`src/rtl/sub16_pkg.sv`:
```
// Shared types and constants for the pipelined saturating 16-bit subtractor.
package sub16_pkg;

  localparam int DATA_W = 16;

  localparam logic signed [DATA_W-1:0] SAT_MAX = 16'sh7FFF;
  localparam logic signed [DATA_W-1:0] SAT_MIN = 16'sh8000;

  // Operands captured in the first stage, with their saturation enable.
  typedef struct packed {
    logic signed [DATA_W-1:0] a;
    logic signed [DATA_W-1:0] b;
    logic                     sat_en;
  } s1_t;

  // Result and raw overflow held in the output stage.
  typedef struct packed {
    logic signed [DATA_W-1:0] result;
    logic                     ovf;
  } s2_t;

  // Clamp an overflowed difference toward the sign of the minuend.
  // The wrapped difference passes through when saturation is off or
  // when there was no overflow.
  function automatic logic signed [DATA_W-1:0] sat_sel(
    input logic signed [DATA_W-1:0] diff,
    input logic                     a_msb,
    input logic                     ovf,
    input logic                     sat_en
  );
    logic signed [DATA_W-1:0] res;
    res = diff;
    if (sat_en && ovf) begin
      res = a_msb ? SAT_MIN : SAT_MAX;
    end
    return res;
  endfunction

endpackage

```
`src/rtl/sub_16bit_signed.sv`:
```
// Combinational 16-bit signed subtractor with two's-complement overflow flag.
module sub_16bit_signed (
  input  logic signed [15:0] A,
  input  logic signed [15:0] B,
  output logic signed [15:0] result,
  output logic               overflow
);

  assign result   = A - B;
  // Overflow only when operand signs differ and the result sign leaves A's.
  assign overflow = (A[15] != B[15]) && (result[15] != A[15]);

endmodule

```
`src/rtl/sub_16bit_signed_sat_pipe.sv`:
```
// Two-stage valid/ready pipeline around sub_16bit_signed with optional
// per-operation saturation, a sticky overflow flag and a saturating
// overflow-event counter.
module sub_16bit_signed_sat_pipe
  import sub16_pkg::*;
#(
  parameter int CNT_W = 8
) (
  input  logic             clk,
  input  logic             rst,
  input  logic             in_valid,
  output logic             in_ready,
  input  logic [15:0]      in_a,
  input  logic [15:0]      in_b,
  input  logic             in_sat_en,
  output logic             out_valid,
  input  logic             out_ready,
  output logic [15:0]      out_result,
  output logic             out_overflow,
  output logic             sticky_ovf,
  input  logic             clr_sticky,
  output logic [CNT_W-1:0] ovf_count
);

  localparam logic [CNT_W-1:0] CNT_MAX = {CNT_W{1'b1}};

  logic             adv1;
  logic             adv2;
  logic             s1_valid_q, s1_valid_d;
  s1_t              s1_q, s1_d;
  logic             s2_valid_q, s2_valid_d;
  s2_t              s2_q, s2_d;
  logic             sticky_q, sticky_d;
  logic [CNT_W-1:0] cnt_q, cnt_d;
  logic             ovf_xfer;

  logic signed [DATA_W-1:0] diff;
  logic                     sub_ovf;

  // A stage may take new data when it is empty or its content moves on.
  assign adv2     = !s2_valid_q || out_ready;
  assign adv1     = !s1_valid_q || adv2;
  assign in_ready = adv1;

  // ---- Stage 1: capture operands ----
  // Next-state for the operand stage.
  always_comb begin
    s1_valid_d = s1_valid_q;
    s1_d       = s1_q;
    if (adv1) begin
      s1_valid_d = in_valid;
      if (in_valid) begin
        s1_d.a      = in_a;
        s1_d.b      = in_b;
        s1_d.sat_en = in_sat_en;
      end
    end
  end

  sub_16bit_signed u_sub (
    .A        (s1_q.a),
    .B        (s1_q.b),
    .result   (diff),
    .overflow (sub_ovf)
  );

  // ---- Stage 2: register result and overflow ----
  // Next-state for the output stage; data only moves when stage 1 is full.
  always_comb begin
    s2_valid_d = s2_valid_q;
    s2_d       = s2_q;
    if (adv2) begin
      s2_valid_d = s1_valid_q;
      if (s1_valid_q) begin
        s2_d.result = sat_sel(diff, s1_q.a[DATA_W-1], sub_ovf, s1_q.sat_en);
        s2_d.ovf    = sub_ovf;
      end
    end
  end

  // Status: a transferred overflow beats a simultaneous clear.
  assign ovf_xfer = s2_valid_q && out_ready && s2_q.ovf;

  // Next-state for the sticky flag and saturating event counter.
  always_comb begin
    sticky_d = sticky_q;
    cnt_d    = cnt_q;
    if (ovf_xfer) begin
      sticky_d = 1'b1;
      if (clr_sticky) begin
        cnt_d = CNT_W'(1);
      end else if (cnt_q != CNT_MAX) begin
        cnt_d = cnt_q + CNT_W'(1);
      end
    end else if (clr_sticky) begin
      sticky_d = 1'b0;
      cnt_d    = '0;
    end
  end

  // Operand register; its contents are ignored while s1_valid_q is low.
  always_ff @(posedge clk) begin
    s1_q <= s1_d;
  end

  // Control, output stage and status registers with asynchronous reset.
  always_ff @(posedge clk or posedge rst) begin
    if (rst) begin
      s1_valid_q <= 1'b0;
      s2_valid_q <= 1'b0;
      s2_q       <= '0;
      sticky_q   <= 1'b0;
      cnt_q      <= '0;
    end else begin
      s1_valid_q <= s1_valid_d;
      s2_valid_q <= s2_valid_d;
      s2_q       <= s2_d;
      sticky_q   <= sticky_d;
      cnt_q      <= cnt_d;
    end
  end

  assign out_valid    = s2_valid_q;
  assign out_result   = s2_q.result;
  assign out_overflow = s2_q.ovf;
  assign sticky_ovf   = sticky_q;
  assign ovf_count    = cnt_q;

endmodule

```
`config.mk`:
```
export PLATFORM = asap7
export DESIGN_NAME = sub_16bit_signed_sat_pipe
export DESIGN_NICKNAME = d
export VERILOG_FILES = /design/src/rtl/sub16_pkg.sv /design/src/rtl/sub_16bit_signed.sv /design/src/rtl/sub_16bit_signed_sat_pipe.sv
export SDC_FILE = /design/constraint.sdc
export NUM_CORES = 1
export LEC_CHECK = 0
export BUFFER_PORTS_ARGS = -buffer_cell BUFx2_ASAP7_75t_R
export CAP_MARGIN = 10
export CORE_UTILIZATION = 47
export CORNER = BC
export CTS_CLUSTER_DIAMETER = 50
export DETAILED_ROUTE_END_ITERATION = 16
export MAX_ROUTING_LAYER = M5
export PLACE_DENSITY = 0.7
export SLEW_MARGIN = 20
export SYNTH_ARGS = -nofsm -noshare
export SYNTH_HDL_FRONTEND = slang
export SYNTH_SLANG_ARGS = --single-unit
```
`constraint.sdc`:
```
# times in ps, capacitances in fF
create_clock -name clk -period 360 [get_ports clk]
set_clock_uncertainty 20 [all_clocks]
set_input_delay 72 -clock clk [delete_from_list [all_inputs] [get_ports clk]]
set_output_delay 72 -clock clk [all_outputs]
set_load 10 [all_outputs]
```
-- Yosys cells after proc, flatten, opt, wreduce, memory -nomap -nowiden
Index checks and enable logic that the tools add are counted.
W data, S select, Z words.
- flip-flop bits (word level): 61
- input port bits: 38
- logic and storage cells: 35
- $add $sub $neg: 2
- eq/ne operators: 3
- muxes and demuxes: 8
- reduce and logical (&&, ||, !) cells: 13
- operators with widths (operator ; count):
    $mux W16 ; 2
    $mux W8 ; 4
    $sub A16 B16 Y16 ; 1
    $add A8 B1 Y8 const B ; 1
    $ne A8 B8 Y1 const B ; 1
    $reduce_and A2 Y1 ; 3
    $logic_and A1 B1 Y1 ; 4
    $reduce_bool A2 Y1 ; 2
    $logic_not A1 Y1 ; 2
    $logic_or A1 B1 Y1 ; 2
    $mux W1 ; 2
    $ne A1 B1 Y1 ; 2

-- Depth between registers and ports, before layout
Gate-level depths: netlist of the first run.
- word-level depth: 5
- gate-level depth with buffers: 11

-- By module
Synthesis of the first run repeated with hierarchy kept, for this count alone.
- cells, all modules: 429
- area, all modules: 54.165 um2
- by module, submodules not included (module ; instances ; cells an instance ; area an instance (um2) ; sequential area each (um2)):
    sub_16bit_signed_sat_pipe ; 1 ; 307 ; 40.328 ; 20.237
    sub_16bit_signed ; 1 ; 122 ; 13.836 ; 0.000

-- Worst setup path after synthesis of the first run
No wires, ideal clock.
- path kind: reg-to-reg
- start: reg s1_q[6] in the netlist's numbering
- end: reg s2_q, in the netlist out_result[0]
- arrival time: 239.7 ps
- setup slack: 85.1 ps
- cell stages (with the launch flop): 11
- path buffers: 2
- period minus slack after synthesis: 274.9 ps
- cell sequence: DFFHQNx1 > XNOR2x1 > AND4x1 > OA31x2 > OA211x2 > AO21x1 > BUFx6f > NAND3x2 > BUFx6f > OA211x2 > AOI21x1
- word-level cells in the longest chain between the ends: 5
- ends and longest elaborated chain (item ; line ; source):
    start: declaration ; sub_16bit_signed_sat_pipe.sv:30 ; s1_t s1_q, s1_d;
    start signal: assignment ; sub_16bit_signed_sat_pipe.sv:103 ; s1_q <= s1_d;
    $sub A16 B16 Y16 ; sub_16bit_signed.sv:9 ; assign result = A - B;
    $ne A1 B1 Y1 ; sub_16bit_signed.sv:11 ; assign overflow = (A[15] != B[15]) && (result[15] != A[15]);
    $logic_and A1 B1 Y1 ; sub_16bit_signed.sv:11 ;
    $logic_and A1 B1 Y1 ; sub16_pkg.sv:33 ; if (sat_en && ovf) begin
    $mux W16 ; sub16_pkg.sv:33 ;
    end signal: assignment ; sub_16bit_signed_sat_pipe.sv:111 ; s2_q <= '0;
    end signal: assignment ; sub_16bit_signed_sat_pipe.sv:117 ; s2_q <= s2_d;
    end: declaration ; sub_16bit_signed_sat_pipe.sv:32 ; s2_t s2_q, s2_d;
No other way between the ends.
A chain may end at the register's enable or synchronous reset.

-- Worst setup path in the final report of the first run
- start: reg s1_q[6] in the netlist's numbering
- end: reg s2_q, in the netlist out_result[6]
- word-level cells in the longest chain between the ends: 5
- ends and longest elaborated chain (item ; line):
    $sub A16 B16 Y16 * ; sub_16bit_signed.sv:9
    $ne A1 B1 Y1 ; sub_16bit_signed.sv:11
    $logic_and A1 B1 Y1 ; sub_16bit_signed.sv:11
    $logic_and A1 B1 Y1 ; sub16_pkg.sv:33
    $mux W16 * ; sub16_pkg.sv:33
Every way passes the cells marked *; elsewhere a longest branch is shown, timed or not.

==> results.toml, run 1 <==
[grt]
grt_max_degree = 39
gr-total-overflow = 0
grt_pass1_wl_mm = 1.368
gr-usage-all-layers_pct = 8.883
grt_pass1_vias = 3223

[setup_path]
crit_path_start_kind = "register"
cp_max_fo = 17
reg2reg_from = "s1_q[6]"
worstSetupPathType = "register to register"
critPathMaxStageDelay_ps = 54
required_ps = 371
path_common_cell = "OA211x2"
cp_data_arrival_time_ps = 313
cp_num_cells = 8
r2r_end = "out_result[6]"
cp_slowest_cell = "DFFHQNx1"
cp.buffers_inverters = 0
r2r_setup_slack_ps = 58
r2r_cells = 8
endpoint = "out_result[6]"
crit_path_start = "s1_q[6]"
crit_path_cell_trace = "XNOR2x1, AND4x1, OA31x2, OA211x2, AO21x1, NAND3x2, OA211x2, AOI21x1"
crit_family = "compound AO/OA/AOI/OAI gates"
end_kind = "register"

[synth]
syn_area_um2 = 51.40
synth_cell_types = 43
synth_cells = 383
ys_ff_latch = 61
syn_area_per_cell_um2 = 0.1342
yosysSeqAreaShare_pct = 39.38
ys_warn_count = 1

[sta]
finalSetupViolations = 0
worst_slack_ps = 58.06
holdWs_ps = 13.73
fin_crit_sh_pct = 83.87
fin_crit_ps = 301.9
tightest_slew_ps = 175.3
final_hold_viol_count = 0
max_freq_ghz = 3.312
rsz0062_at_grt = "no"
slew_violations = 0
totalNegativeSetupSlack_ps = 0
relSlewSlack_pct = 45.21

[placed_design]
pre_cts_slack_ps = 63.31
port_buffers = 65
gp_congestion = 0.5919
dp_hpwl_um = 642
post-place-cells = 537
dpl_cell_area_um2 = 58.42

[status]
status = "finished clean"

[floorplanning]
start_util_pct = 48.06
die_w_um = 12.46
dieArea_um2 = 155.2
ios = 66
chipHeight_um = 12.46
rows = 38
core_area_um2 = 106.9

[finish]
multi_input_area_um2 = 27.29
final_core_util_pct = 56.22
final_layout_size_suffix_gt1_share_pct = 33.12
nets = 511
num-fill-cells = 602
layout_commonest_cell = "BUFx2"
syn2layout_area_growth_pct = 16.96
layout_common_cells = "75 x BUFx2, 54 x INVx1, 48 x AO21x1"
instances_no_fill = 553
final_area_um2 = 60.11
regArea_um2 = 20.24
n_antenna_cell = 0

[drt]
dr.first_iter.drc_count = 156
drc = 0
routedWlPerCell_um = 1.454
vias = 3454
wirelength_um = 804
postRouteAntennaNets = 0
drtPass1Iterations = 3
via_per_inst = 6.246

[clock_network]
cts_tree = "done"
cts_made_buffers = 9
ctsHoldBuffers = 0
htreeDepth = 3
numClockSinks = 61
insertion_delay_ps = 46
cts_setup_buffers = 0
cts-resized-gates = 0
clk_pin_slew_ps = 25
clk_path_buf_depth = 2
cts_root_buf = "BUFx2"

[power]
p_leak_nw = 32.31
p_total_mw = 1.085
power_density_nw_per_um2 = 18040
vdd_ir_drop_max_mv = 8.117

[hold_path]
hold_path_class = "primary input to register"

[job]
drv_cap = 0
==> cell type report <==
| cell class | count | area share, % |
|---|---|---|
| Multi-Input combinational cell | 249 | 45.40 |
| Sequential cell | 61 | 33.66 |
| Timing Repair Buffer | 67 | 8.271 |
| Inverter | 56 | 4.123 |
| Tap cell | 76 | 3.687 |
| Clock buffer | 14 | 2.571 |
| Tie cell | 28 | 2.037 |
| Clock inverter | 2 | 0.2425 |
==> state kept, by name, indices dropped and copies added, names as in the netlist <==
name          count
out_valid         1
out_overflow      1
sticky_ovf        1
out_result       16
s1_q             33
s1_valid_q        1
ovf_count         8
==> worst min-delay path by stage <==
stage / from / to / cells after the start / slack [ps]
3_5_place_dp: out_result[9] / out_result[9] / 1 / 20
2_1_floorplan: out_result[1] / out_result[1] / 1 / 18
6_report: out_ready / out_valid / 2 / 14
5_1_grt: out_ready / out_valid / 2 / 10
4_1_cts: out_ready / out_valid / 2 / 12
3_3_place_gp: out_result[15] / out_result[15] / 1 / 19
==> cells in the mapped netlist <==
cell type	n	area share, %
INVx1	54	4.6
AO21x1	48	8.2
NOR2x1	39	6.6
DFFHQNx1	33	19
DFFASRHQNx1	28	21
AOI21x1	22	5.0
NAND2x1	20	3.4
OA211x2	20	4.5
XNOR2x2	18	5.6
BUFx2	12	1.7
AND2x2	9	1.5
AND3x1	8	1.4
OR3x1	8	1.4
OR2x2	7	1.2
AO22x1	6	1.5
XNOR2x1	6	2.0
AND4x1	4	0.79
OAI21x1	4	0.91
AO32x1	3	0.68
OA21x2	3	0.60
XOR2x2	3	0.94
AO221x1	2	0.57
BUFx3	2	0.34
BUFx6f	2	0.57
INVx2	2	0.23
MAJx2	2	0.51
OR4x1	2	0.40
AO211x2	1	0.45
AO222x2	1	0.34
AO31x2	1	0.45
AOI211x1	1	0.34
AOI22x1	1	0.28
FAx1	1	0.40
NAND3x2	1	0.57
NOR2x2	1	0.28
OA221x2	1	0.45
OA222x2	1	0.34
OA22x2	1	0.28
OA31x2	1	0.43
OAI22x1	1	0.28
OR2x4	1	0.23
OR3x2	1	0.20
TIEHIx1	1	0.085
==> report_power, final <==
group          switching (mW)  total (mW)  leakage, nW  internal [mW]
clock network          0.0932       0.195         1.30          0.102
registers              0.0608       0.380         8.37          0.319
logic                   0.293       0.509         22.6          0.216
total                   0.447        1.08         32.3          0.638
==> kinds of logic (layout without fill, tap and decap cells) <==
kind of cell             count (synthesis)  count (layout)  share of synthesized area (%)
AO/OA/AOI/OAI                          118             118                          25.65
XOR/XNOR                                27              27                          8.596
adder cells (fa/ha/maj)                  3               3                         0.9078
buffers and inverters                   72             139                          7.433
flip-flops                              61              61                          39.38
other                                    1              28                        0.08511
AND/OR/NAND/NOR                        101             101                          17.96
==> routing by layer <==
layer / share of wire (%) / up-vias / track usage (%) / routed length, um
M7: 0 / - / - / 0
M6: 0 / 0 / - / 0
M5: 5.5 / 0 / 3.492 / 44
M4: 6.5 / 44 / 2.016 / 52
M3: 44 / 136 / 12.02 / 354
M2: 44 / 1855 / 16.32 / 353
M1: - / 1419 / - / -
Power figures use the tool's default switching activity.
==> run 2, diff against run 1 <==
- clock period: 360 -> 300 ps (I/O delays scaled with it)
==> run 2 against run 1 <==
- power is 21% higher
- non-clock buffer count is 11 higher
- maximum frequency grew 4.5%
- final cell count up 2.0%
- count of clock-buffer cells in the layout unchanged
- first-iteration DRC count is 47% lower
- critical path type unchanged
- largest cell class unchanged
- sequential power rose by 19%
- highest routed layer unchanged
==> results.toml, run 2 (same netlist as run 1, synthesis figures left out) <==
[sta]
final_hold_viol_count = 0
fin_crit_ps = 288.8
totalNegativeSetupSlack_ps = 0
rsz0062_at_grt = "no"
slew_violations = 0
fin_crit_sh_pct = 96.27
tightest_slew_ps = 173.5
max_freq_ghz = 3.463
finalSetupViolations = 0
relSlewSlack_pct = 45.78

[placed_design]
gp_congestion = 0.5898
dp_hpwl_um = 663
port_buffers = 65
dpl_cell_area_um2 = 59.18

[setup_path]
cp_data_arrival_time_ps = 300
crit_path_start_kind = "register"
endpoint = "out_result[7]"
crit_family = "compound AO/OA/AOI/OAI gates"
worstSetupPathType = "register to register"
cp_max_fo = 17
cp_slowest_cell = "DFFHQNx1"
cp.buffers_inverters = 0
r2r_end = "out_result[7]"
crit_path_start = "s1_q[7]"
critPathMaxStageDelay_ps = 52
reg2reg_from = "s1_q[7]"
required_ps = 311
cp_num_cells = 8
end_kind = "register"
crit_path_cell_trace = "XNOR2x1, AND4x1, OA31x2, OA211x2, AO21x1, NAND3x2, OA211x2, AOI21x1"
r2r_cells = 8
r2r_setup_slack_ps = 11
path_common_cell = "OA211x2"

[finish]
layout_common_cells = "78 x BUFx2, 54 x INVx1, 48 x AO21x1"
syn2layout_area_growth_pct = 18.81
final_layout_size_suffix_gt1_share_pct = 34.63
n_antenna_cell = 0
layout_commonest_cell = "BUFx2"
top_register = "s1_q"
largest_register_ffs = 33
nets = 522
final_area_um2 = 61.06

[status]
status = "finished clean"

[power]
p_comb_share_pct = 48.1
pwr-share-seq_pct = 34.4
power_density_nw_per_um2 = 21460
vdd_ir_drop_max_mv = 8.425
p_leak_nw = 33.04
p_clk_share_pct = 17.5
swShare_pct = 41.41
switchingPower_mw = 0.5425
p_int_mw = 0.7676

[clock_network]
cts-resized-gates = 0
clk_pin_slew_ps = 23
cts_tree = "done"
numClockSinks = 61
ctsHoldBuffers = 1
cts_root_buf = "BUFx2"
clk_path_buf_depth = 2
cts_setup_buffers = 0
htreeDepth = 3
cts_made_buffers = 9
insertion_delay_ps = 47

[floorplanning]
dieArea_um2 = 155.2
die_w_um = 12.46
start_util_pct = 48.06
core_area_um2 = 106.9
ios = 66
chipHeight_um = 12.46
rows = 38

[drt]
wl_m2_um = 357
vias = 3435
wirelength_um = 840
drtPass1Iterations = 4
drc = 0
wl_m4_um = 58
dr.first_iter.drc_count = 82
via_per_inst = 6.090
routedWlPerCell_um = 1.489
route.m3.wl_um = 383
postRouteAntennaNets = 0

[hold_path]
hold_path_class = "primary input to register"

[grt]
grt_max_degree = 43
gr-total-overflow = 0
grt_pass1_wl_mm = 1.428
grt_pass1_vias = 3439
gr-usage-all-layers_pct = 9.236

[job]
drv_cap = 0
==> run 2: cell count changes in the layout (fill, tap and decap cells not counted) <==
cell and change:
BUFx3 +7, BUFx12 -3, BUFx2 +3, BUFx4f +2, BUFx24 +1, BUFx6f +1
==> run 2: power by group through the flow <==
stage | clock, mW | sequential (mW) | combinational, mW
after global placement | 0 | 0.461 | 0.628
after global routing | 0.243 | 0.457 | 0.655
final | 0.229 | 0.451 | 0.630
after floorplan | 0 | 0.455 | 0.540
after detailed placement | 0 | 0.463 | 0.632
after CTS | 0.232 | 0.452 | 0.633
==> run 2: cell type report <==
class,count,area (um^2)
fill,574,45.87
multi-input combinational,249,27.29
sequential,61,20.24
timing repair buffer,78,5.949
inverter,56,2.479
tap,76,2.216
clock buffer,14,1.516
tie,28,1.225
clock inverter,2,0.1458
==> run 2: metal layers <==
layer | track usage, % | share of wire [%] | vias to the layer above
M1 | - | - | 1439
M2 | 16.06 | 43 | 1813
M3 | 13.19 | 46 | 136
M4 | 2.435 | 6.9 | 47
M5 | 3.357 | 4.9 | 0
M6 | - | 0 | 0
M7 | - | 0 | -
==> run 2: metrics by stage <==
step	std cells	hold slack, ps	utilization (%)	total power [mW]	setup slack (ps)
6_report	564	5.012	57.10	1.310	11.20
5_1_grt	564	0.01715	57.10	1.356	5.432
4_1_cts	562	0.1656	56.97	1.317	13.48
3_5_place_dp	545	19.85	55.35	1.094	18.42
3_3_place_gp	545	19.49	55.35	1.089	22.87
2_1_floorplan	410	18.04	-	0.9948	25.11
==> run 2: worst min-delay path by stage <==
stage / depth (start not counted) / to / slack (ps) / from
2_1_floorplan: 1 / out_result[1] / 18 / out_result[1]
3_3_place_gp: 1 / out_result[15] / 19 / out_result[15]
3_5_place_dp: 1 / out_result[6] / 20 / out_result[6]
4_1_cts: 3 / s1_valid_q / 0.2 / in_valid
5_1_grt: 2 / s1_q[8] / 0.02 / in_b[7]
6_report: 2 / s1_q[24] / 5 / in_a[7]
==> run 3, diff against run 2 <==
--- a/config.mk
+++ b/config.mk
@@ -15,2 +15,3 @@
 export PLACE_DENSITY = 0.7
+export REMOVE_ABC_BUFFERS = 1
 export SLEW_MARGIN = 20
==> constraint.sdc (replaced) <==
# times in ps, capacitances in fF
create_clock -name clk -period 300 [get_ports clk]
set_clock_uncertainty 20 [all_clocks]
set_input_delay 30 -clock clk [delete_from_list [all_inputs] [get_ports clk]]
set_output_delay 30 -clock clk [all_outputs]
set_load 10 [all_outputs]
==> run 3 against run 2 <==
- critical path depth is the same
- via count grew 15%
- sequential power is essentially flat
- sequential share of layout area shrank 3.6 points
- critical path type unchanged
- critical endpoint is now out_result[3]
==> results.toml, run 3 (same netlist as run 1, synthesis figures left out) <==
[status]
status = "finished clean"

[finish]
top_register = "s1_q"
layout_commonest_cell = "BUFx2"
final_layout_size_suffix_gt1_share_pct = 46.48
layout_common_cells = "183 x BUFx2, 54 x INVx1, 48 x AO21x1"
n_antenna_cell = 0
largest_register_ffs = 33
syn2layout_area_growth_pct = 33.45
final_core_util_pct = 64.14
instances_no_fill = 672
nets = 630
num-fill-cells = 578

[floorplanning]
ios = 66
core_area_um2 = 106.9
rows = 38
dieArea_um2 = 155.2
chipHeight_um = 12.46
start_util_pct = 48.06
die_w_um = 12.46

[drt]
wirelength_um = 943
wl_m2_um = 366
wl_m4_um = 71
postRouteAntennaNets = 0
dr.first_iter.drc_count = 83
vias = 3963
route.m3.wl_um = 466
routedWlPerCell_um = 1.403
drc = 0
drtPass1Iterations = 2
via_per_inst = 5.897

[setup_path]
r2r_end = "out_result[3]"
crit_family = "compound AO/OA/AOI/OAI gates"
reg2reg_from = "s1_q[4]"
cp.buffers_inverters = 0
cp_num_cells = 8
r2r_cells = 8
worstSetupPathType = "register to register"
cp_slowest_cell = "DFFHQNx1"
end_kind = "register"
crit_path_cell_trace = "XNOR2x1, AND4x1, OA31x2, OA211x2, AO21x1, NAND3x2, OA211x2, AOI21x1"
crit_path_start_kind = "register"
r2r_setup_slack_ps = 8
cp_data_arrival_time_ps = 304
cp_max_fo = 17
critPathMaxStageDelay_ps = 56
path_common_cell = "OA211x2"
required_ps = 312

[sta]
fin_crit_ps = 291.9
rsz0062_at_grt = "no"
totalNegativeSetupSlack_ps = 0
final_hold_viol_count = 0
tightest_slew_ps = 172.6
finalSetupViolations = 0
fin_crit_sh_pct = 97.32
slew_violations = 0
relSlewSlack_pct = 46.07
max_freq_ghz = 3.425

[power]
p_total_mw = 1.330
power_density_nw_per_um2 = 19400
p_leak_nw = 37.35
vdd_ir_drop_max_mv = 7.664

[grt]
gr-usage-all-layers_pct = 10.39
gr-total-overflow = 0
grt_pass1_wl_mm = 1.617
grt_pass1_vias = 3883
grt_max_degree = 29

[placed_design]
port_buffers = 65
dp_hpwl_um = 667.1
post-place-cells = 547
gp_congestion = 0.5950

[job]
drv_cap = 0

[clock_network]
numClockSinks = 61
cts-resized-gates = 0
cts_made_buffers = 9
htreeDepth = 3
cts_root_buf = "BUFx2"
cts_tree = "done"
ctsHoldBuffers = 108
cts_setup_buffers = 0
insertion_delay_ps = 46
clk_path_buf_depth = 2
clk_pin_slew_ps = 24

[hold_path]
hold_path_class = "primary input to asynchronous set/reset pin"
## run 3: cell types whose count changed in the layout (fill, tap and decap cells not counted), sizes merged
cell / previous run / this run
BUF: 92 / 197
INV: 58 / 61
## run 3: power breakdown
group | internal [mW] | switching [mW]
sequential | 0.383 | 0.0690
clock | 0.0797 | 0.120
combinational | 0.305 | 0.373
total | 0.768 | 0.562
## run 3: per-layer routing
metal	GRT usage, %	vias up	part of all wire, %
M3	16.34	174	49
M7	-	-	0
M4	2.225	41	7.5
M1	-	1657	-
M5	3.303	0	4.0
M6	-	0	0
M2	17.12	2091	39
## run 3: layout make-up
cell class,count,area [um^2],share of cell area (%)
multi-input cells,249,27.29,39.80
flip-flops and latches,61,20.24,29.51
repair buffers,186,13.73,20.03
inverters,56,2.479,3.614
well taps,76,2.216,3.231
tie cells,28,1.225,1.786
clock buffers,11,1.006,1.467
clock inverters,5,0.3937,0.5740
## run 3: per-stage QoR
stage	hold WS [ps]	instance area, um^2	setup slack (ps)
final	2.104	68.58	8.054
after detailed placement	19.81	59.24	14.10
after floorplan	5.663	51.23	17.23
after CTS	0.2562	68.51	9.321
after global placement	19.30	59.24	17.55
after global routing	3.812	68.58	1.525
## run 3: worst max path at each step
stage	slack, ps	end	startpoint
global route	2	out_result[3]	s1_q[4]
finish	8	out_result[3]	s1_q[4]
detailed placement	14	out_result[6]	s1_q[4]
global placement	18	out_result[0]	s1_q[4]
floorplan	17	out_result[0]	s1_q[6]
CTS	9	out_result[3]	s1_q[4]
## run 3: worst register-to-register path: cells and delay by family (launching register included)
kind,cells,stage delay [ps]
DFF,1,56
and+or+nand+nor,2,48
xor gates and xnor gates,1,26
AOI/OAI and AO/OA,5,129
